--- src/rtl/ace_mem_pkg.sv ---
// Shared definitions for the ACE core-side memory master.
package ace_mem_pkg;

    localparam logic [1:0]  SZ_BYTE = 2'b00;
    localparam logic [1:0]  SZ_HALF = 2'b01;
    localparam logic [1:0]  SZ_WORD = 2'b10;

    localparam logic [31:0] IO_BASE         = 32'h0010_0000;
    localparam int          DEFAULT_TIMEOUT = 64;

    typedef enum logic [2:0] {
        IDLE,
        RD,
        WR,
        RMW_RD,
        RMW_WR
    } state_t;

    typedef enum logic {
        OWN_FETCH,
        OWN_DATA
    } owner_t;

    // True when a data access cannot be served by one aligned word transfer.
    function automatic logic misaligned(input logic [1:0] size, input logic [1:0] offset);
        return ((size == SZ_HALF) && offset[0])
            || ((size == SZ_WORD) && (offset != 2'b00))
            || (size == 2'b11);
    endfunction

endpackage

--- src/rtl/ace_mem_lane.sv ---
// Big-endian lane logic: load extraction/extension and store merge.
module ace_mem_lane
    import ace_mem_pkg::*;
(
    input  logic [31:0] word,
    input  logic [1:0]  offset,
    input  logic [1:0]  size,
    input  logic        sign_ext,
    input  logic [15:0] wdata,
    output logic [31:0] load_data,
    output logic [31:0] merge_data
);

    logic [4:0]  shift;
    logic [7:0]  lane_b;
    logic [15:0] lane_h;
    logic [31:0] lane_mask;

    // Select the addressed lane (offset 0 is the most significant) for both paths.
    always_comb begin
        // NOTE: every variable gets a default first so no branch can infer a latch.
        shift      = 5'd0;
        lane_b     = 8'h0;
        lane_h     = 16'h0;
        lane_mask  = 32'h0;
        load_data  = word;
        merge_data = word;
        case (size)
            SZ_BYTE: begin
                shift      = {~offset, 3'b000};
                lane_b     = 8'(word >> shift);
                lane_mask  = 32'h0000_00FF << shift;
                load_data  = sign_ext ? {{24{lane_b[7]}}, lane_b} : {24'h0, lane_b};
                merge_data = (word & ~lane_mask) | ({24'h0, wdata[7:0]} << shift);
            end
            SZ_HALF: begin
                shift      = {~offset[1], 4'b0000};
                lane_h     = 16'(word >> shift);
                lane_mask  = 32'h0000_FFFF << shift;
                load_data  = sign_ext ? {{16{lane_h[15]}}, lane_h} : {16'h0, lane_h};
                merge_data = (word & ~lane_mask) | ({16'h0, wdata} << shift);
            end
            default: ;
        endcase
    end

endmodule

--- src/rtl/ace_mem_master.sv ---
// Arbitrates fetch and data requests onto the single-word ACE memory bus.
module ace_mem_master
    import ace_mem_pkg::*;
#(
    parameter int TIMEOUT = DEFAULT_TIMEOUT
) (
    input  logic        clk,
    input  logic        reset_n,
    input  logic        if_req,
    input  logic [31:0] if_addr,
    output logic [31:0] if_rdata,
    output logic        if_valid,
    input  logic        d_req,
    input  logic        d_we,
    input  logic [1:0]  d_size,
    input  logic        d_signed,
    input  logic [31:0] d_addr,
    input  logic [31:0] d_wdata,
    output logic [31:0] d_rdata,
    output logic        d_done,
    output logic        d_err,
    output logic        busy,
    output logic        mem_read,
    output logic        mem_write,
    output logic [31:0] mem_addr,
    output logic [31:0] mem_write_data,
    input  logic [31:0] mem_read_data,
    input  logic        mem_ack
);

    localparam int CNT_W = $clog2(TIMEOUT);

    state_t      state, state_next;
    owner_t      owner;
    logic [1:0]  addr_lo, size_q;
    logic        sign_q, we_q, mis_q;
    logic [15:0] wdata_q;
    logic [31:0] rmw_word;
    logic        rd_active, wr_active;
    logic [CNT_W-1:0] wait_cnt;

    logic        pulse, grant, g_mis, g_word_store, g_rmw;
    logic [31:0] g_addr;
    logic        ack_rd, ack_wr, timed_out;
    logic        fin, fin_err, start_wr;
    logic [31:0] lane_word, load_data, merge_data;

    // Grant decode: data wins; a new grant is held off during the completion pulse.
    assign pulse        = if_valid | d_done;
    assign grant        = (state == IDLE) & (d_req | if_req) & ~pulse;
    assign g_addr       = d_req ? d_addr : if_addr;
    assign g_mis        = d_req & misaligned(d_size, d_addr[1:0]);
    assign g_word_store = d_req & d_we & (d_size == SZ_WORD) & ~g_mis;
    assign g_rmw        = d_req & d_we & (d_size != SZ_WORD) & ~g_mis;

    // Strobes drop combinationally in the ack cycle so the responder never re-triggers.
    assign ack_rd    = rd_active & mem_ack;
    assign ack_wr    = wr_active & mem_ack;
    assign timed_out = (rd_active | wr_active) & ~mem_ack & (wait_cnt == CNT_W'(TIMEOUT - 1));
    assign mem_read  = rd_active & ~mem_ack;
    assign mem_write = wr_active & ~mem_ack;
    assign busy      = (state != IDLE) | pulse;

    // The RMW write phase merges into the captured word; every other user sees the bus word.
    assign lane_word = (state == RMW_WR) ? rmw_word : mem_read_data;

    ace_mem_lane u_lane (
        .word       (lane_word),
        .offset     (addr_lo),
        .size       (size_q),
        .sign_ext   (sign_q),
        .wdata      (wdata_q),
        .load_data  (load_data),
        .merge_data (merge_data)
    );

    // State register.
    always_ff @(posedge clk or negedge reset_n) begin
        if (!reset_n) state <= IDLE;
        else          state <= state_next;
    end

    // Next-state and per-cycle control decode.
    always_comb begin
        state_next = state;
        fin        = 1'b0;
        fin_err    = 1'b0;
        start_wr   = 1'b0;
        case (state)
            IDLE: begin
                if (grant) begin
                    if (g_word_store) state_next = WR;
                    else if (g_rmw)   state_next = RMW_RD;
                    else              state_next = RD;
                end
            end
            RD: begin
                if (mis_q || timed_out) begin
                    fin = 1'b1; fin_err = 1'b1; state_next = IDLE;
                end else if (ack_rd) begin
                    fin = 1'b1; state_next = IDLE;
                end
            end
            WR: begin
                if (timed_out) begin
                    fin = 1'b1; fin_err = 1'b1; state_next = IDLE;
                end else if (ack_wr) begin
                    fin = 1'b1; state_next = IDLE;
                end
            end
            RMW_RD: begin
                if (timed_out) begin
                    fin = 1'b1; fin_err = 1'b1; state_next = IDLE;
                end else if (ack_rd) begin
                    state_next = RMW_WR;
                end
            end
            RMW_WR: begin
                if (!wr_active) begin
                    start_wr = 1'b1;
                end else if (timed_out) begin
                    fin = 1'b1; fin_err = 1'b1; state_next = IDLE;
                end else if (ack_wr) begin
                    fin = 1'b1; state_next = IDLE;
                end
            end
            default: state_next = IDLE;
        endcase
    end

    // Transaction registers, bus phase control and registered completion outputs.
    always_ff @(posedge clk or negedge reset_n) begin
        // NOTE: reset drops the in-flight transaction and clears every output register at once.
        if (!reset_n) begin
            owner          <= OWN_FETCH;
            addr_lo        <= 2'b00;
            size_q         <= SZ_WORD;
            sign_q         <= 1'b0;
            we_q           <= 1'b0;
            mis_q          <= 1'b0;
            wdata_q        <= 16'h0;
            rmw_word       <= 32'h0;
            rd_active      <= 1'b0;
            wr_active      <= 1'b0;
            wait_cnt       <= '0;
            mem_addr       <= 32'h0;
            mem_write_data <= 32'h0;
            if_rdata       <= 32'h0;
            if_valid       <= 1'b0;
            d_rdata        <= 32'h0;
            d_done         <= 1'b0;
            d_err          <= 1'b0;
        end else begin
            // NOTE: non-blocking updates; later assignments in this block override earlier ones.
            if_valid <= 1'b0;
            d_done   <= 1'b0;
            d_err    <= 1'b0;
            if ((rd_active || wr_active) && !mem_ack) wait_cnt <= wait_cnt + 1'b1;
            if (ack_rd || ack_wr || timed_out) begin
                rd_active <= 1'b0;
                wr_active <= 1'b0;
            end
            if (grant) begin
                owner          <= d_req ? OWN_DATA : OWN_FETCH;
                addr_lo        <= g_addr[1:0];
                size_q         <= d_req ? d_size : SZ_WORD;
                sign_q         <= d_req & d_signed;
                we_q           <= d_req & d_we;
                mis_q          <= g_mis;
                wdata_q        <= d_wdata[15:0];
                mem_addr       <= {g_addr[31:2], 2'b00};
                mem_write_data <= d_wdata;
                rd_active      <= ~g_mis & ~g_word_store;
                wr_active      <= g_word_store;
                wait_cnt       <= '0;
            end
            if ((state == RMW_RD) && ack_rd) rmw_word <= mem_read_data;
            if (start_wr) begin
                wr_active      <= 1'b1;
                mem_write_data <= merge_data;
                wait_cnt       <= '0;
            end
            if (fin) begin
                if (owner == OWN_DATA) begin
                    d_done  <= 1'b1;
                    d_err   <= fin_err;
                    d_rdata <= (fin_err || we_q) ? 32'h0 : load_data;
                end else begin
                    if_valid <= 1'b1;
                    if_rdata <= fin_err ? 32'h0 : load_data;
                end
            end
        end
    end

endmodule

--- config.mk ---
export PLATFORM = ihp-sg13g2
export DESIGN_NAME = ace_mem_master
export DESIGN_NICKNAME = d
export VERILOG_FILES = /design/src/rtl/ace_mem_pkg.sv /design/src/rtl/ace_mem_lane.sv /design/src/rtl/ace_mem_master.sv
export SDC_FILE = /design/constraint.sdc
export NUM_CORES = 1
export LEC_CHECK = 0
export BUFFER_PORTS_ARGS = -buffer_cell sg13g2_buf_2
export CAP_MARGIN = 20
export CELL_PAD_IN_SITES_DETAIL_PLACEMENT = 1
export CELL_PAD_IN_SITES_GLOBAL_PLACEMENT = 2
export CORE_MARGIN = 20
export CORE_UTILIZATION = 39
export CTS_CLUSTER_DIAMETER = 50
export DETAILED_ROUTE_END_ITERATION = 7
export PLACE_DENSITY_LB_ADDON = 0.3
export SLEW_MARGIN = 25
export SYNTH_ARGS = -nofsm -noshare
export SYNTH_HDL_FRONTEND = slang
export SYNTH_SLANG_ARGS = --single-unit
--- constraint.sdc ---
create_clock -name clk -period 4.6 [get_ports clk]
set_input_delay 0.92 -clock clk [delete_from_list [all_inputs] [get_ports clk]]
set_output_delay 0.92 -clock clk [all_outputs]
set_load 0.01 [all_outputs]
==> out/qor.yml <==
period_needed_ps: 2410
drv_slew: 0
maxCapViolCount: 0
hold_viol_final: 0
critPathCaptureType: "register"
yosys.cell_types.count: 35
detail_route.iter0.violations: 442
cts.path.max_buffers: 3
final_layout_size_suffix_gt1_share_pct: 22.6
wl_per_cell_um: 37.6
crit_top_cell: "buf_1"
tap_cells: 0
critPathSlowestCell: "buf_1"
arrival_ps: 2640
nets: 1615
cts_resized: 0
yosysSeqAreaShare_pct: 50.7
vias: 9554
required_ps: 4840
layout_commonest_cell: "buf_2"
leakagePower_nw: 1530
fin_setup_tns_ps: 0
clockRootBuffer: "buf_8"
dp_hpwl_um: 45000
drv_fanout: 1
routed_wl_um: 55700
die_area_um2: 67800
grtUsageTotal_pct: 10.6
crit_family: "buffers and inverters"
ant_nets: 0
slowest_delay_ps: 270
row_count: 57
finClkSkew_ps: 13.2
r2r.worst_path.cells: 10
holdCritStartpoint: "mem_addr[28]$_DFFE_PN0P_"
numPortBuffers: 268
hold_depth: 2
violations: "fanout limit"
syn-cell-area_um2: 18900
max_freq_mhz: 416
ys_warn_count: 1
final-seq-area_um2: 9600
cp_num_buf_inv: 5
irDropWorstVdd_uv: 7410
grt_pass1_wl_um: 81400
grt_setup_unrepaired: "false"
setup_violations: 0
initial_core_util_pct: 40.0
hold_class: "reg -> reg"
num_io_pins: 271
place_congestion: 0.577
die_w_um: 260
ys_ff_latch: 196
worstPathMaxFanout: 8
core_area_um2: 47400
post-route-period-util_pct: 52.3
tightest_slew_ps: 470
synth_area_per_cell_um2: 16.9
slew_headroom_pct: 81.2
drc_errors: 0
synth_cells: 1118
power.density_nw_per_um2: 335
holdBufCountCts: 0
grt_pass1_vias: 10300
syn_to_final_growth_pct: 21.1
fill_cells: 3233
n_antenna_cell: 0
clk_pin_slew_worst_paths_ps: 30
htreeDepth: 5
die_h_um: 260
drt-pass1-iter-count: 4
startpoint_type: "register"
final_cell_mix: "268 x buf_2, 196 x dfrbpq_1, 149 x nand2_1, 139 x o21ai_1, 135 x buf_1"
antenna_found_initial: 0
grt_overflow: 0
cts_tree: "done"
postCtsSetupRepairBufs: 0
via_per_inst: 6.46
crit_chain: "inv_1 -> nand2_1 -> buf_1 -> buf_1 -> buf_1 -> buf_1 -> a21oi_1 -> nand2_1 -> nand3_1 -> o21ai_1"
yosys_most_used_dff: "dfrbpq_1"
r2r-start: "state[0]$_DFFE_PN0P_"
clock_sinks: 196
grt_max_degree: 17
clock_latency_ps: 380
r2r_slack_ps: 2190
r2r_end: "d_rdata[2]$_DFFE_PN0P_"
postLayoutCellArea_um2: 23000
multi_input_area_um2: 8240
hold_end: "mem_addr[28]$_DFFE_PN0P_"
worstSetupPathType: "reg -> reg"
cts_made_buffers: 49
run_status: "complete, but fails checks"
place_area_um2: 21400
## worst max-delay path by stage
stage / from / end / slack, ps / cells past startpoint
after global routing: state[0]$_DFFE_PN0P_ / if_rdata[6]$_DFFE_PN0P_ / 2040 / 10
after floorplan: mem_ack / rmw_word[7]$_DFFE_PN0P_ / 2470 / 10
after global placement: mem_ack / rmw_word[10]$_DFFE_PN0P_ / 1980 / 9
final: state[0]$_DFFE_PN0P_ / d_rdata[2]$_DFFE_PN0P_ / 2190 / 10
after detailed placement: mem_ack / rmw_word[26]$_DFFE_PN0P_ / 1930 / 9
after CTS: state[0]$_DFFE_PN0P_ / d_rdata[10]$_DFFE_PN0P_ / 2240 / 9
## Yosys cell counts (all sizes together) (14+ instances only)
cell | number | area (um^2)
nor2b | 44 | 403
mux2 | 84 | 1520
nand2b | 20 | 181
dfrbpq | 196 | 9600
buf | 95 | 940
a221oi | 14 | 203
a22oi | 49 | 532
inv | 28 | 158
nor2 | 56 | 406
a21oi | 126 | 1220
and2 | 35 | 318
a21o | 15 | 191
nand2 | 150 | 1090
and3 | 16 | 203
o21ai | 139 | 1260
## where the power goes
group / total [W] / internal [W] / switching, W
combinational: 0.00238 / 0.000986 / 0.00139
clock: 0.00159 / 0.00104 / 0.000555
sequential: 0.00371 / 0.00337 / 0.000337
## flip-flops by register name, summed over array words and instances (netlist names)
register,count
addr_lo,2
we_q,1
mem_write_data,32
wr_active,1
if_rdata,32
rmw_word,32
wdata_q,16
owner,1
d_rdata,32
wait_cnt,6
d_done,1
d_err,1
state,3
rd_active,1
if_valid,1
mem_addr,30
mis_q,1
size_q,2
sign_q,1
## stage by stage
stage	cells	util [%]	power, W	hold WS [ps]	worst slack [ps]
floorplan	1119	-	0.00509	284	2470
global placement	1427	45.2	0.00605	272	1980
detailed placement	1427	45.2	0.00610	275	1930
CTS	1480	48.5	0.00771	284	2240
global route	1480	48.5	0.00809	302	2040
finish	1480	48.5	0.00768	280	2190
## tightest hold or removal path, cell delays in order, from the launching register on
cell and delay, ps:
dfrbpq_1 170, nand2_1 30, o21ai_1 40
## layout make-up
cell class | instances | area share, %
Inverter | 28 | 0.688
Multi-Input combinational cell | 798 | 35.9
Clock buffer | 49 | 6.55
Sequential cell | 196 | 41.8
Clock inverter | 4 | 0.0949
Timing Repair Buffer | 403 | 14.9
Tie cell | 2 | 0.0632
## layer usage
metal | up-vias | routed length, um | part of all wire (%) | global-route usage (%)
Metal3 | 178 | 25100 | 45 | 17.1
Metal1 | 4766 | - | - | -
Metal2 | 4608 | 29100 | 52 | 26.0
Metal4 | 2 | 1390 | 2.5 | 0.165
Metal5 | - | 36 | 0.065 | 0
## cells by family (layout without fill, tap and decap cells)
| logic type | count (synthesis) | count (layout) | synth area share [%] |
|---|---|---|---|
| compound gates | 343 | 343 | 18.0 |
| xor+xnor | 7 | 7 | 0.536 |
| buf+inv | 123 | 484 | 5.79 |
| flops | 196 | 196 | 50.7 |
| mux | 90 | 90 | 9.25 |
| other cells | 1 | 2 | 0.0383 |
| simple gates | 358 | 358 | 15.7 |
Power figures use the tool's default switching activity.
